--- src/rtl/variable_node.sv ---
// variable_node: degree-3 variable-node processor for a min-sum LDPC decoder.
// It holds one channel LLR and takes one alpha triple per iteration. For each
// triple it returns three extrinsic betas and a hard decision.
//
// Ports
//   clk, rst        rising-edge clock; asynchronous active-high reset
//   llr_load        capture llr_in and start a new codeword (any state)
//   llr_in[5:0]     channel LLR, 3.3 two's complement
//   alpha_valid     an alpha triple is presented
//   alpha_ready     the node takes the triple this cycle
//   alpha1..3[5:0]  check-to-variable messages, 2.4 two's complement
//   beta_valid      a beta triple is presented
//   beta_ready      downstream takes the betas this cycle
//   beta1..3[5:0]   variable-to-check messages, 3.3 two's complement
//   decision        hard decision: 1 when the posterior LLR is negative
//   iter_cnt        number of alpha triples accepted for this codeword
//   done            level: decoding of this codeword has finished
//
// Optional feature (macro VN_EARLY_TERM_EN): the node finishes early once the
// hard decision has stayed unchanged for STABLE_ITERS consecutive accepts.
//
// state | meaning
// IDLE  | no codeword loaded yet
// RUN   | iterating: issue betas and accept alpha triples
// DONE  | finished; decision is held until the next llr_load

module variable_node #(
    parameter int MAX_ITER     = 10,
    parameter int ITER_W       = 4,
    parameter int STABLE_ITERS = 3
) (
    input  logic              clk,
    input  logic              rst,
    input  logic              llr_load,
    input  logic [5:0]        llr_in,
    input  logic              alpha_valid,
    output logic              alpha_ready,
    input  logic [5:0]        alpha1,
    input  logic [5:0]        alpha2,
    input  logic [5:0]        alpha3,
    output logic              beta_valid,
    input  logic              beta_ready,
    output logic [5:0]        beta1,
    output logic [5:0]        beta2,
    output logic [5:0]        beta3,
    output logic              decision,
    output logic [ITER_W-1:0] iter_cnt,
    output logic              done
);

    typedef enum logic [1:0] {
        IDLE = 2'd0,
        RUN  = 2'd1,
        DONE = 2'd2
    } state_t;

    state_t      state;
    logic [5:0]  llr_q;

    // All arithmetic runs in 9-bit 5.4, which covers the full -160..155 range.
    logic signed [8:0] lam, a1s, a2s, a3s, l_sum, e1, e2, e3;
    logic [5:0]        b1_new, b2_new, b3_new;
    logic              dec_new;
    logic              accept;
    logic [ITER_W-1:0] iter_next;
    logic              term_hit;

    // Rounds half up, drops one fraction bit (5.4 -> 3.3) and clamps to six bits.
    function automatic logic [5:0] round_sat(input logic signed [8:0] e);
        logic signed [8:0] r;
        r = (e + 9'sd1) >>> 1;
        if (r > 9'sd31)
            return 6'b011111;
        else if (r < -9'sd32)
            return 6'b100000;
        else
            return r[5:0];
    endfunction

    assign lam   = {{2{llr_q[5]}}, llr_q, 1'b0};
    assign a1s   = {{3{alpha1[5]}}, alpha1};
    assign a2s   = {{3{alpha2[5]}}, alpha2};
    assign a3s   = {{3{alpha3[5]}}, alpha3};
    assign l_sum = lam + a1s + a2s + a3s;
    assign e1    = l_sum - a1s;
    assign e2    = l_sum - a2s;
    assign e3    = l_sum - a3s;

    assign b1_new  = round_sat(e1);
    assign b2_new  = round_sat(e2);
    assign b3_new  = round_sat(e3);
    assign dec_new = l_sum[8];

    // alpha_ready looks at beta_ready directly. This lets an accept and a beta
    // handoff happen in the same cycle, so the node sustains one triple per cycle.
    assign alpha_ready = (state == RUN) && (!beta_valid || beta_ready);
    // llr_load takes priority: an alpha that arrives in the same cycle is ignored.
    assign accept      = alpha_valid && alpha_ready && !llr_load;
    assign iter_next   = iter_cnt + ITER_W'(1);

`ifdef VN_EARLY_TERM_EN
    logic [ITER_W-1:0] stable_cnt;
    logic              have_dec;
    logic [ITER_W-1:0] stable_next;

    // The first accept of a codeword has no earlier decision to compare with.
    assign stable_next = (have_dec && (dec_new == decision)) ? stable_cnt + ITER_W'(1)
                                                             : '0;
    assign term_hit    = (iter_next == ITER_W'(MAX_ITER)) ||
                         (stable_next == ITER_W'(STABLE_ITERS));

    always_ff @(posedge clk or posedge rst) begin
        if (rst) begin
            stable_cnt <= '0;
            have_dec   <= 1'b0;
        end else if (llr_load) begin
            stable_cnt <= '0;
            have_dec   <= 1'b0;
        end else if (accept) begin
            stable_cnt <= stable_next;
            have_dec   <= 1'b1;
        end
    end
`else
    logic unused_stable;
    assign unused_stable = ^STABLE_ITERS;
    assign term_hit      = (iter_next == ITER_W'(MAX_ITER));
`endif

    always_ff @(posedge clk or posedge rst) begin
        if (rst) begin
            state      <= IDLE;
            llr_q      <= '0;
            beta1      <= '0;
            beta2      <= '0;
            beta3      <= '0;
            beta_valid <= 1'b0;
            decision   <= 1'b0;
            iter_cnt   <= '0;
            done       <= 1'b0;
        end else if (llr_load) begin
            // Start a new codeword from any state. Any pending beta is dropped.
            state      <= RUN;
            llr_q      <= llr_in;
            beta1      <= llr_in;
            beta2      <= llr_in;
            beta3      <= llr_in;
            beta_valid <= 1'b1;
            iter_cnt   <= '0;
            done       <= 1'b0;
        end else begin
            if (beta_valid && beta_ready)
                beta_valid <= 1'b0;
            case (state)
                RUN: begin
                    if (accept) begin
                        iter_cnt <= iter_next;
                        decision <= dec_new;
                        if (term_hit) begin
                            // The last accept updates only the decision; no betas follow.
                            state <= DONE;
                            done  <= 1'b1;
                        end else begin
                            beta1      <= b1_new;
                            beta2      <= b2_new;
                            beta3      <= b3_new;
                            beta_valid <= 1'b1;
                        end
                    end
                end
                DONE:    done  <= 1'b1;
                default: state <= IDLE;
            endcase
        end
    end

endmodule
--- config.mk ---
export PLATFORM = ihp-sg13g2
export DESIGN_NAME = variable_node
export DESIGN_NICKNAME = d
export VERILOG_FILES = /design/src/rtl/variable_node.sv
export SDC_FILE = /design/constraint.sdc
export NUM_CORES = 1
export LEC_CHECK = 0
export BUFFER_PORTS_ARGS = -buffer_cell sg13g2_buf_2
export CORE_ASPECT_RATIO = 0.7
export CORE_MARGIN = 25
export CORE_UTILIZATION = 50
export CTS_CLUSTER_DIAMETER = 80
export DETAILED_ROUTE_END_ITERATION = 7
export PLACE_DENSITY = 0.69
export SLEW_MARGIN = 20
export SYNTH_ARGS = -nofsm -noshare
export SYNTH_HDL_FRONTEND = slang
export SYNTH_SLANG_ARGS = --single-unit
export TNS_END_PERCENT = 50
--- constraint.sdc ---
create_clock -name clk -period 3.4 [get_ports clk]
set_input_delay 0.17 -clock clk [delete_from_list [all_inputs] [get_ports clk]]
set_output_delay 0.17 -clock clk [all_outputs]
set_load 0.1 [all_outputs]
--- ihp-sg13g2_excerpts/config.mk ---
# Some lines of ihp-sg13g2/config.mk
# The design's config.mk overrides what is set with ?=.
export DONT_USE_CELLS += \
sg13g2_lgcp_1 \
sg13g2_sighold \
sg13g2_slgcp_1 \
sg13g2_dfrbp_2
export IO_PLACER_V ?= Metal2
export IO_PLACER_H ?= Metal3
export MIN_ROUTING_LAYER    ?= Metal2
export MAX_ROUTING_LAYER    ?= Metal5
--- ihp-sg13g2_excerpts/tech.lef ---
# Some lines of ihp-sg13g2/lef/sg13g2_tech.lef
LAYER Metal1
  TYPE ROUTING ;
  DIRECTION HORIZONTAL ;
  PITCH 0.42 ;
  WIDTH 0.16 ;
END Metal1
LAYER Metal2
  TYPE ROUTING ;
  DIRECTION VERTICAL ;
  PITCH 0.48 ;
  WIDTH 0.20 ;
END Metal2
LAYER Metal3
  TYPE ROUTING ;
  DIRECTION HORIZONTAL ;
  PITCH 0.42 ;
  WIDTH 0.20 ;
END Metal3
LAYER Metal4
  TYPE ROUTING ;
  DIRECTION VERTICAL ;
  PITCH 0.48 ;
  WIDTH 0.20 ;
END Metal4
LAYER Metal5
  TYPE ROUTING ;
  DIRECTION HORIZONTAL ;
  PITCH 0.42 ;
  WIDTH 0.20 ;
END Metal5
# Some lines of ihp-sg13g2/lef/sg13g2_stdcell.lef
SITE CoreSite
  CLASS CORE ;
  SIZE 0.48 BY 3.78 ;
END CoreSite
--- ihp-sg13g2_excerpts/setRC.tcl ---
# Some lines of ihp-sg13g2/setRC.tcl
# Resistance in kohm and capacitance in pF, per um of wire. Final timing uses extracted values instead.
set_layer_rc -layer Metal2 -resistance 2.53519E-03 -capacitance 1.69121E-04
set_layer_rc -layer Metal3 -resistance 1.54329E-03 -capacitance 1.82832E-04
set_layer_rc -layer Metal4 -resistance 6.31424E-04 -capacitance 1.66454E-04
set_layer_rc -layer Metal5 -resistance 6.84051E-04 -capacitance 8.57431E-05
set_wire_rc -signal -resistance 2.07259E-03 -capacitance 1.73072E-04
set_wire_rc -clock -resistance 2.48603E-03 -capacitance 1.44812E-04
--- ihp-sg13g2_excerpts/cells.lib ---
/* Parts of the Liberty data used for synthesis and timing (excerpt, values as in the source). It
   holds, for a selection of cell families, the type with the most instances after synthesis of the
   first run. Some cells of the worst setup path after layout of the first run are included. Delay
   tables are given for some arcs of that path, cut to the rows and columns near its slews and
   loads. Other cells, attributes and tables are omitted. */
/* ihp-sg13g2/lib/sg13g2_stdcell_typ_1p20V_25C.lib */
library (sg13g2_stdcell_typ_1p20V_25C) {
  delay_model : table_lookup;
  capacitive_load_unit (1,pf);
  leakage_power_unit : "1pW";
  time_unit : "1ns";
  voltage_unit : "1V";
  nom_temperature : 25;
  nom_voltage : 1.2;
  operating_conditions (sg13g2_stdcell_typ_1p20V_25C) {
    process : 1;
    temperature : 25;
    voltage : 1.2;
  }
  lu_table_template (TIMING_DELAY_7x7ds1) {
    variable_1 : input_net_transition;
    variable_2 : total_output_net_capacitance;
  }
  cell (sg13g2_a21oi_1) {
    area : 9.072;
    pin (Y) {
      direction : "output";
      function : "!((A1*A2)+B1)";
      timing () {
        related_pin : "A2";
        timing_sense : negative_unate;
        timing_type : combinational;
        cell_fall (TIMING_DELAY_7x7ds1) {
          index_1 ("0.174, 0.3294");
          index_2 ("0.001, 0.0234");
          values ( \
            "0.0914559, 0.207923", \
            "0.117786, 0.261257" \
          );
        }
      }
    }
    pin (A1) {
      direction : "input";
      capacitance : 0.00301392;
    }
    pin (A2) {
      direction : "input";
      capacitance : 0.00304949;
    }
    pin (B1) {
      direction : "input";
      capacitance : 0.00287829;
    }
  }
  cell (sg13g2_buf_1) {
    area : 7.2576;
    pin (X) {
      direction : "output";
      function : "A";
      timing () {
        related_pin : "A";
        timing_sense : positive_unate;
        timing_type : combinational;
        cell_rise (TIMING_DELAY_7x7ds1) {
          index_1 ("0.0186, 0.0966, 0.174");
          index_2 ("0.0234, 0.039, 0.0648");
          values ( \
            "0.115315, 0.158891, 0.230819", \
            "0.149228, 0.192875, 0.26469", \
            "0.170779, 0.214343, 0.286279" \
          );
        }
      }
    }
    pin (A) {
      direction : "input";
      capacitance : 0.00226339;
    }
  }
  cell (sg13g2_nand2_1) {
    area : 7.2576;
    cell_leakage_power : 81.2456;
    pin (Y) {
      direction : "output";
      function : "!(A*B)";
    }
    pin (A) {
      direction : "input";
      capacitance : 0.00288593;
    }
    pin (B) {
      direction : "input";
      capacitance : 0.00297812;
    }
  }
  cell (sg13g2_nand3_1) {
    area : 9.072;
    pin (Y) {
      direction : "output";
      function : "!(A*B*C)";
      timing () {
        related_pin : "A";
        timing_sense : negative_unate;
        timing_type : combinational;
        cell_fall (TIMING_DELAY_7x7ds1) {
          index_1 ("0.0186, 0.0966");
          index_2 ("0.001, 0.0234");
          values ( \
            "0.0439296, 0.180243", \
            "0.0694206, 0.217081" \
          );
        }
      }
    }
    pin (A) {
      direction : "input";
      capacitance : 0.00287977;
    }
    pin (B) {
      direction : "input";
      capacitance : 0.00300949;
    }
    pin (C) {
      direction : "input";
      capacitance : 0.00297917;
    }
  }
  cell (sg13g2_nor2_1) {
    area : 7.2576;
    cell_leakage_power : 82.9235;
    pin (Y) {
      direction : "output";
      function : "!(A+B)";
    }
    pin (A) {
      direction : "input";
      capacitance : 0.00304068;
    }
    pin (B) {
      direction : "input";
      capacitance : 0.00291906;
    }
  }
  cell (sg13g2_nor2b_1) {
    area : 9.072;
    pin (Y) {
      direction : "output";
      function : "!(A+!B_N)";
      timing () {
        related_pin : "B_N";
        timing_sense : positive_unate;
        timing_type : combinational;
        cell_rise (TIMING_DELAY_7x7ds1) {
          index_1 ("0.0966, 0.174, 0.3294");
          index_2 ("0.001, 0.0234, 0.039");
          values ( \
            "0.105429, 0.236985, 0.327056", \
            "0.126989, 0.258726, 0.348764", \
            "0.15766, 0.290193, 0.380441" \
          );
        }
      }
    }
    pin (A) {
      direction : "input";
      capacitance : 0.00292348;
    }
    pin (B_N) {
      direction : "input";
      capacitance : 0.00226593;
    }
  }
  cell (sg13g2_o21ai_1) {
    area : 9.072;
    cell_leakage_power : 126.64;
    pin (Y) {
      direction : "output";
      function : "!((A1+A2)*B1)";
      timing () {
        related_pin : "A2";
        timing_sense : negative_unate;
        timing_type : combinational;
        cell_rise (TIMING_DELAY_7x7ds1) {
          index_1 ("0.0966, 0.174, 0.3294");
          index_2 ("0.001, 0.0234");
          values ( \
            "0.0878974, 0.251992", \
            "0.108542, 0.286795", \
            "0.138326, 0.351492" \
          );
        }
      }
    }
    pin (A1) {
      direction : "input";
      capacitance : 0.00337155;
    }
    pin (A2) {
      direction : "input";
      capacitance : 0.0033406;
    }
    pin (B1) {
      direction : "input";
      capacitance : 0.00320963;
    }
  }
  cell (sg13g2_xnor2_1) {
    area : 14.5152;
    cell_leakage_power : 194.767;
    pin (Y) {
      direction : "output";
      function : "!(A^B)";
    }
    pin (A) {
      direction : "input";
      capacitance : 0.00562179;
    }
    pin (B) {
      direction : "input";
      capacitance : 0.00508831;
    }
  }
}
Cells and area after synthesis of the first run, for the excerpt's cell types

Instances and area:

| cell type                     | count | total area (µm²) |
|---|---|---|
| xnor2_1                       | 65    | 943.5 |
| o21ai_1                       | 48    | 435.5 |
| nor2_1                        | 43    | 312.1 |
| nand2_1                       | 38    | 275.8 |
| a21oi_1                       | 30    | 272.2 |
| nor2b_1                       | 27    | 244.9 |
| nand3_1                       | 26    | 235.9 |
| buf_1                         | 18    | 130.6 |
| types not in the excerpt (30) | 290   | 4669.6 |
| all cells                     | 585   | 7520.0 |

Worst setup path after layout of the first run, arc by arc

Extracted parasitics: loads include the wires, and delays are computed at the effective capacitance, not at the whole load.

Kind: reg-to-reg
Launch clock arrival: 0.1662 ns

Arcs:

| cell type | arc    | edges      | wire delay to the input (ns) | slew at the input (ns) | output load (pF) | cell delay (ns) | arrival at the output (ns) |
|---|---|---|---|---|---|---|---|
| dfrbpq_1  | CLK->Q | rise->fall | 0.0000                       | 0.0255                 | 0.0218           | 0.2082          | 0.3744 |
| inv_1     | A->Y   | fall->rise | 0.0006                       | 0.0747                 | 0.0181           | 0.0962          | 0.4711 |
| buf_1     | A->X   | rise->rise | 0.0001                       | 0.0890                 | 0.0273           | 0.1568          | 0.6280 |
| a221oi_1  | A1->Y  | rise->fall | 0.0004                       | 0.1176                 | 0.0125           | 0.1504          | 0.7788 |
| nor4_1    | A->Y   | fall->rise | 0.0002                       | 0.1249                 | 0.0093           | 0.2466          | 1.0255 |
| a21o_1    | A2->X  | rise->rise | 0.0001                       | 0.2094                 | 0.0159           | 0.1986          | 1.2243 |
| nand3_1   | A->Y   | rise->fall | 0.0002                       | 0.0784                 | 0.0120           | 0.1346          | 1.3591 |
| o21ai_1   | A2->Y  | fall->rise | 0.0001                       | 0.1243                 | 0.0181           | 0.2242          | 1.5834 |
| xnor2_1   | B->Y   | rise->rise | 0.0002                       | 0.2128                 | 0.0331           | 0.3232          | 1.9068 |
| nor2b_1   | B_N->Y | rise->rise | 0.0008                       | 0.3064                 | 0.0167           | 0.2459          | 2.1535 |
| a21oi_1   | A2->Y  | rise->fall | 0.0001                       | 0.1854                 | 0.0045           | 0.1119          | 2.2655 |
| a221oi_1  | B2->Y  | fall->rise | 0.0000                       | 0.0679                 | 0.0286           | 0.3713          | 2.6369 |
| o21ai_1   | A1->Y  | rise->fall | 0.0004                       | 0.4074                 | 0.0057           | 0.1503          | 2.7875 |
| a22oi_1   | B2->Y  | fall->rise | 0.0001                       | 0.0976                 | 0.0035           | 0.0925          | 2.8801 |

Data arrival time: 2.8801 ns
Data required time: 3.4366 ns
Slack: 0.5565 ns

==> results of run 1 <==
[cells by family after synthesis]
kind of cell / count (synthesis) / synth area share
compound gates: 139 / 0.2004
buf+inv: 88 / 0.1228
simple gates: 233 / 0.2789
xor+xnor: 83 / 0.1602
flops: 33 / 0.2150
mux: 9 / 0.02268
[state kept, by name (all words and copies together), names as in the netlist]
signal      flops
beta1           6
done            1
llr_q           6
decision        1
beta3           6
state           2
iter_cnt        4
beta2           6
beta_valid      1
[critical path, stage by stage (launching register included)]
cell and delay, ns:
dfrbpq_1 0.21, inv_1 0.10, buf_1 0.16, a221oi_1 0.15
nor4_1 0.25, a21o_1 0.20, nand3_1 0.13, o21ai_1 0.22
xnor2_1 0.32, nor2b_1 0.25, a21oi_1 0.11, a221oi_1 0.37
o21ai_1 0.15, a22oi_1 0.09
[stage by stage]
step,hold WS [ns],cells,util
detailed placement,0.2871,626,0.5273
finish,0.1807,642,0.5448
global route,0.1635,642,0.5448
floorplan,0.2656,585,-
global placement,0.2822,626,0.5273
CTS,0.1705,642,0.5448
[power groups by stage]
stage	Sequential, mW	Clock [mW]	Combinational (mW)
after floorplan	1.05	0	0.917
after global placement	0.710	0	1.47
after detailed placement	0.710	0	1.49
after CTS	0.707	0.321	1.49
after global routing	0.715	0.338	1.63
final	0.705	0.318	1.50
[worst paths after layout]
kind / from / endpoint / slack, ns / cells after the start
max in group asynchronous: rst / beta3[5] / 2.55 / 4
max: llr_q[3] / beta2[4] / 0.56 / 13
max reg2reg: llr_q[3] / beta2[4] / 0.56 / 13
min in group asynchronous: rst / beta1[4] / 0.29 / 2
min reg2reg: beta1[5] / beta1[5] / 0.30 / 2
min: llr_in[5] / llr_q[5] / 0.18 / 3
[cell type report]
cell class	count	area (sq um)	share of cell area
Inverter	39	214.1	0.02740
Clock buffer	9	212.3	0.02717
Timing Repair Buffer	90	751.2	0.09614
Clock inverter	7	38.10	0.004877
Sequential cell	33	1617	0.2069
Multi-Input combinational cell	464	4981	0.6375
[layout by cell type, fill, tap and decap left out]
cell type	n
a21o_1	13
a21o_2	1
a21oi_1	30
a21oi_2	1
a221oi_1	29
a22oi_1	17
and2_1	22
and3_1	8
and4_1	6
buf_1	36
buf_2	54
buf_8	9
dfrbpq_1	33
inv_1	45
inv_2	1
mux2_1	5
mux2_2	4
nand2_1	38
nand2_2	1
nand2b_1	12
nand3_1	26
nand3b_1	4
nand4_1	8
nor2_1	43
nor2_2	1
nor2b_1	27
nor2b_2	1
nor3_1	12
nor4_1	8
o21ai_1	48
or2_1	11
or2_2	2
or3_1	2
or4_2	1
xnor2_1	65
xor2_1	18
[routing by layer]
metal   track usage  vias up  share of wire
Metal5            0        -        0.00019
Metal4            0        2          0.016
Metal3       0.1285       65           0.53
Metal2       0.1498     1883           0.46
Metal1            -     2139              -
==> summary.txt, run 1 <==
Outcome
  • Status: completed

Yosys
  • Mapped Nets: 614
  • Top post-synthesis cells by area: dfrbpq_1 21%, xnor2_1 13%, o21ai_1 5.8%
  • Post-synth cell types: 38
  • Synth top cells by count: 65 x xnor2_1, 48 x o21ai_1, 43 x nor2_1
  • Syn. warnings: 1
  • Biggest area consumer among synthesized cells: dfrbpq_1
  • Cell with the most instances after synthesis: xnor2_1
  • Mean post-synth cell area: 12.86 sq um
  • Synth Register Bits: 33
  • Mapped Cells: 585
  • Synth top area share: 0.2150
  • Cell area after synthesis: 0.007521 sq mm
  • Ys flop type: dfrbpq_1
  • Sequential-to-total area share from yosys stat: 0.2150

Cells and area
  • Area growth syn-to-layout: 3.884%
  • Share of post-route cells with drive strength above 1: 0.1184
  • Final instance area: 0.007813 sq mm
  • Filler Cell Count: 863
  • Antenna Cells: 0
  • NumNets Final: 666

Die
  • Starting Density: 0.5244
  • Die X-Extent: 196.6 um
  • Core area: 0.01434 sq mm
  • Row count: 26
  • Die ar.: 0.03000 sq mm
  • Ports: 55
  • Tapcells: 0
  • Die Y: 152.6 um

Power
  • Clock power frac: 0.126
  • Pint: 1.360 mW
  • Comb pwr share: 0.595
  • Switching power of the nets: 1.164 mW
  • Sequential share of power: 0.279
  • P_leak: 440.9 nW
  • Tot Pwr: 2.524 mW
  • Maximum vdd drop: 6.661 mV
  • Sw Ratio: 0.4612
  • PwrDens: 323.1 mW/mm^2

Place
  • Routability cong.: 0.5251
  • Hpwl dp: 13,000 um
  • Buffers on Ports: 54
  • Area post-placement: 0.007562 sq mm
  • Post-Place Worst Slack: 0.4572 ns

Timing
  • Tmin final: 2.844 ns
  • Crit share post-route: 0.8363
  • Fin. max-slew vios: 0
  • Total Negative Setup Slacks: 0 ns
  • Fmax: 0.3517 GHz
  • Final worst slack: 0.5565 ns
  • Max-fanout violation count: 0
  • Slew HR: 0.8375
  • Final Hold Viols: 0
  • Worst Tran Pin Value: 0.4074 ns
  • Worst Skew: 0.003247 ns
  • RSZ-0062 raised after global routing: no
  • Final setup viols: 0

Clock network
  • Post CTS Setup Buffer Count: 0
  • CTS Root Cell: buf_8
  • H-tree lvl count: 3
  • Hold buffer count at cts: 0
  • Clock transition at path regs: 0.03 ns
  • Clock insertion delay at the later pin of the skew report: 0.17 ns
  • CTS tree: built
  • CTS buffer count: 9
  • Clock sinks: 33
  • Clk buf depth: 2
  • Post-cts repair resize count: 0

Route
  • Routed via count: 4,089
  • Starting DRT DRC Count: 359
  • DR WL/cell: 24.04 um
  • Metal4 wire len: 246 um
  • Metal3 WL post-DR: 8146 um
  • WL Metal2: 7037 um
  • Vias per cell: 6.369
  • Pre-antenna DRT Iters: 4
  • Final WL: 15,430 um
  • DRC: 0
  • Antenna Nets Post-Route: 0

Critical path
  • Worst path required time: 3.44 ns
  • Largest fanout on the critical path: 7
  • Startpoint Class: flip-flop
  • Crit path DAT: 2.88 ns
  • Worst Path Class, Setup: flip-flop to flip-flop
  • Setup crit end kind: flip-flop

Global routing
  • Pin count of the biggest net entering global routing: 9
  • Initial antenna violation count: 0
  • GR Util All Layers: 0.06915
  • Vias in the first global route: 4,253
  • First-pass GRT wire length: 25,370 um
  • Global-route congestion overflow total: 0

Worst hold path
  • Hold WC Path Type: input port to flip-flop

Flow run
  • Max-cap viol count: 0
No activity file was read; power rests on OpenSTA's default activity.
==> inputs of run 2 (changes only) <==
--- a/config.mk
+++ b/config.mk
@@ -5,13 +5,14 @@
 export SDC_FILE = /design/constraint.sdc
 export NUM_CORES = 1
 export LEC_CHECK = 0
+export ABC_AREA = 1
 export BUFFER_PORTS_ARGS = -buffer_cell sg13g2_buf_2
 export CORE_ASPECT_RATIO = 0.7
 export CORE_MARGIN = 25
 export CORE_UTILIZATION = 50
 export CTS_CLUSTER_DIAMETER = 80
 export DETAILED_ROUTE_END_ITERATION = 7
-export PLACE_DENSITY = 0.69
+export PLACE_DENSITY = 0.71
 export SLEW_MARGIN = 20
 export SYNTH_ARGS = -nofsm -noshare
 export SYNTH_HDL_FRONTEND = slang
==> constraint.sdc (replaced) <==
create_clock -name clk -period 2.85 [get_ports clk]
set_input_delay 0.1425 -clock clk [delete_from_list [all_inputs] [get_ports clk]]
set_output_delay 0.1425 -clock clk [all_outputs]
set_load 0.1 [all_outputs]
==> summary.txt, run 2 <==
Cells and area
  • Multi-input gate area: 0.003594 sq mm (was 0.004981 sq mm)
  • NumNets Final: 602 (was 666)
  • Area growth syn-to-layout: 12.26% (was 3.884%)
  • Final core occ: 0.5781 (was 0.5448)
  • Most frequent cells in the layout: 125 x nand2_1, 77 x inv_1, 59 x nand3_1 (was 65 x xnor2_1, 54 x buf_2, 48 x o21ai_1)
  • Filler Cell Count: 678 (was 863)
  • Sequential cell area: 0.001617 sq mm (unchanged)
  • Share of post-route cells with drive strength above 1: 0.1782 (was 0.1184)
  • Most common cell after layout, fill and taps aside: nand2_1 (was xnor2_1)
  • Antenna Cells: 0 (unchanged)

Global routing
  • First-pass GRT wire length: 18,950 um (was 25,370 um)
  • GR Util All Layers: 0.06553 (was 0.06915)
  • Global-route congestion overflow total: 0 (unchanged)
  • Vias in the first global route: 3,252 (was 4,253)
  • Initial antenna violation count: 0 (unchanged)
  • Pin count of the biggest net entering global routing: 9 (unchanged)

Yosys
  • Biggest area consumer among synthesized cells: dfrbpq_1 (unchanged)
  • Top post-synthesis cells by area: dfrbpq_1 29%, nand2_1 16%, nand3_1 9.5% (was dfrbpq_1 21%, xnor2_1 13%, o21ai_1 5.8%)
  • Ys flop type: dfrbpq_1 (unchanged)
  • Synth Register Bits: 33 (unchanged)
  • Cell area after synthesis: 0.005652 sq mm (was 0.007521 sq mm)
  • Mapped Cells: 502 (was 585)
  • Mapped Nets: 531 (was 614)
  • Syn. warnings: 1 (unchanged)
  • Post-synth cell types: 23 (was 38)
  • Mean post-synth cell area: 11.26 sq um (was 12.86 sq um)
  • Sequential-to-total area share from yosys stat: 0.2860 (was 0.2150)
  • Cell with the most instances after synthesis: nand2_1 (was xnor2_1)
  • Synth top cells by count: 125 x nand2_1, 70 x inv_1, 59 x nand3_1 (was 65 x xnor2_1, 48 x o21ai_1, 43 x nor2_1)
  • Synth top area share: 0.2860 (was 0.2150)

Clock network
  • Post-cts repair resize count: 0 (unchanged)
  • Clock insertion delay at the later pin of the skew report: 0.22 ns (was 0.17 ns)
  • Hold buffer count at cts: 0 (unchanged)
  • CTS Root Cell: buf_4 (was buf_8)
  • CTS buffer count: 9 (unchanged)
  • Clk buf depth: 2 (unchanged)
  • Clock transition at path regs: 0.04 ns (was 0.03 ns)
  • Clock sinks: 33 (unchanged)
  • CTS tree: built (unchanged)
  • Post CTS Setup Buffer Count: 0 (unchanged)
  • H-tree lvl count: 3 (unchanged)

Die
  • Starting Density: 0.5150 (was 0.5244)
  • Tapcells: 0 (unchanged)
  • Die Y: 139.0 um (was 152.6 um)
  • Die ar.: 0.02461 sq mm (was 0.03000 sq mm)
  • Core area: 0.01098 sq mm (was 0.01434 sq mm)
  • Die X-Extent: 177.1 um (was 196.6 um)
  • Row count: 23 (was 26)
  • Ports: 55 (unchanged)

Timing
  • Final Hold Viols: 0 (unchanged)
  • Final setup viols: 0 (unchanged)
  • RSZ-0062 raised after global routing: no (unchanged)
  • Total Negative Setup Slacks: 0 ns (unchanged)
  • Max-fanout violation count: 0 (unchanged)
  • Fmax: 0.4436 GHz
  • Crit share post-route: 0.7910
  • Final worst slack: 0.5956 ns (was 0.5565 ns)
  • Fin. max-slew vios: 0 (unchanged)
  • Slew HR: 0.8834 (was 0.8375)
  • Tmin final: 2.254 ns
  • Worst Tran Pin Value: 0.2923 ns (was 0.4074 ns)
  • Hold Slack: 0.08991 ns (was 0.1807 ns)
  • Worst Skew: 0.003836 ns (was 0.003247 ns)

Power
  • Sequential share of power: 0.321 (was 0.279)
  • Sw Ratio: 0.4772 (was 0.4612)
  • PwrDens: 405.7 mW/mm^2 (was 323.1 mW/mm^2)
  • Switching power of the nets: 1.228 mW (was 1.164 mW)
  • Maximum vdd drop: 9.062 mV (was 6.661 mV)
  • Comb pwr share: 0.584 (was 0.595)
  • Clock power frac: 0.094 (was 0.126)
  • Pint: 1.346 mW (was 1.360 mW)
  • P_leak: 312.4 nW (was 440.9 nW)
  • Tot Pwr: 2.574 mW (was 2.524 mW)

Route
  • Metal4 wire len: 178 um (was 246 um)
  • Routed via count: 3,182 (was 4,089)
  • DR WL/cell: 20.75 um (was 24.04 um)
  • Pre-antenna DRT Iters: 4 (unchanged)
  • Final WL: 11,990 um (was 15,430 um)
  • Metal3 WL post-DR: 6201 um (was 8146 um)
  • DRC: 0 (unchanged)
  • Starting DRT DRC Count: 126 (was 359)
  • WL Metal2: 5610 um (was 7037 um)
  • Antenna Nets Post-Route: 0 (unchanged)
  • Vias per cell: 5.505 (was 6.369)

Critical path
  • Slowest CP cell: buf_1 (was a221oi_1)
  • Startpoint Class: input port (was flip-flop)
  • Slowest stage delay, CP: 0.17 ns (was 0.37 ns)
  • Crit path DAT: 2.36 ns (was 2.88 ns)
  • Most used cell, CP: nand2_1
  • Setup crit end kind: flip-flop (unchanged)
  • Buf+Inv Stages, Crit Path: 4 (was 2)
  • Worst path required time: 2.95 ns (was 3.44 ns)
  • Largest fanout on the critical path: 8 (was 7)
  • Top delay family on crit path: simple AND/OR/NAND/NOR gates (was compound AO/OA/AOI/OAI gates)
  • R2R Setup Slk: 0.70 ns (was 0.56 ns)
  • Worst Path Class, Setup: input port to flip-flop (was flip-flop to flip-flop)

Place
  • Post-Place Worst Slack: 0.3801 ns (was 0.4572 ns)
  • Hpwl dp: 10,360 um (was 13,000 um)
  • Buffers on Ports: 54 (unchanged)
  • Routability cong.: 0.5160 (was 0.5251)

Worst hold path
  • Hold WC Path Type: input port to flip-flop (unchanged)

Flow run
  • Max-cap viol count: 0 (unchanged)

Outcome
  • Status: completed (unchanged)
run 2: cell count changes after synthesis, moves of 14 or more:
cell	before	now
nand2_1	38	125
nand3_1	26	59
inv_1	38	70
xnor2_1	65	34
a221oi_1	29	0
o21ai_1	48	23
nand2_2	1	25
and2_1	22	0
nor2b_1	27	11
buf_1	18	4
run 2: worst reg2reg max path, delay by kind of cell, from the launching register on:
family | cells | stage delay (ns)
xor+xnor | 2 | 0.26
compound gates | 2 | 0.21
buf+inv | 2 | 0.27
simple gates | 12 | 1.08
flops | 1 | 0.23
run 2: metrics by stage:
stage | cell area (sq um) | cells
after CTS | 6345 | 578
after detailed placement | 6176 | 562
after floorplan | 5652 | 502
after global routing | 6345 | 578
final | 6345 | 578
after global placement | 6176 | 562
run 2: logic make-up after synthesis:
| family | share of synthesized area |
|---|---|
| compound gates | 0.1130 |
| buf+inv | 0.07801 |
| xor+xnor | 0.1079 |
| simple gates | 0.4151 |
| flops | 0.2860 |
run 2: layout make-up:
| class | count | area share |
|---|---|---|
| clock buffers | 9 | 0.02059 |
| clock inverters | 7 | 0.006005 |
| inverters | 71 | 0.06120 |
| multi-input cells | 392 | 0.5665 |
| flip-flops and latches | 33 | 0.2548 |
| repair buffers | 66 | 0.09094 |
run 2: path summary, 6_finish.rpt:
path	startpoint	endpoint	cells after the start
min	llr_in[5]	llr_q[5]	3
max reg2reg	llr_q[1]	beta3[2]	18
max in group asynchronous	rst	beta1[0]	4
min in group asynchronous	rst	state[0]	2
max	alpha1[1]	beta3[2]	25
min reg2reg	decision	decision	2
run 2: power groups by stage:
stage / registers [mW] / clock network (mW) / logic (mW)
3_5_place_dp: 0.834 / 0 / 1.50
5_1_grt: 0.839 / 0.265 / 1.64
4_1_cts: 0.829 / 0.245 / 1.51
3_3_place_gp: 0.832 / 0 / 1.48
2_1_floorplan: 1.21 / 0 / 0.817
6_report: 0.827 / 0.242 / 1.50
run 2: layer usage:
layer,vias up,share of wire,track usage
Metal3,39,0.52,0.1233
Metal1,1747,-,-
Metal4,0,0.015,0
Metal5,-,0,0
Metal2,1396,0.47,0.1399
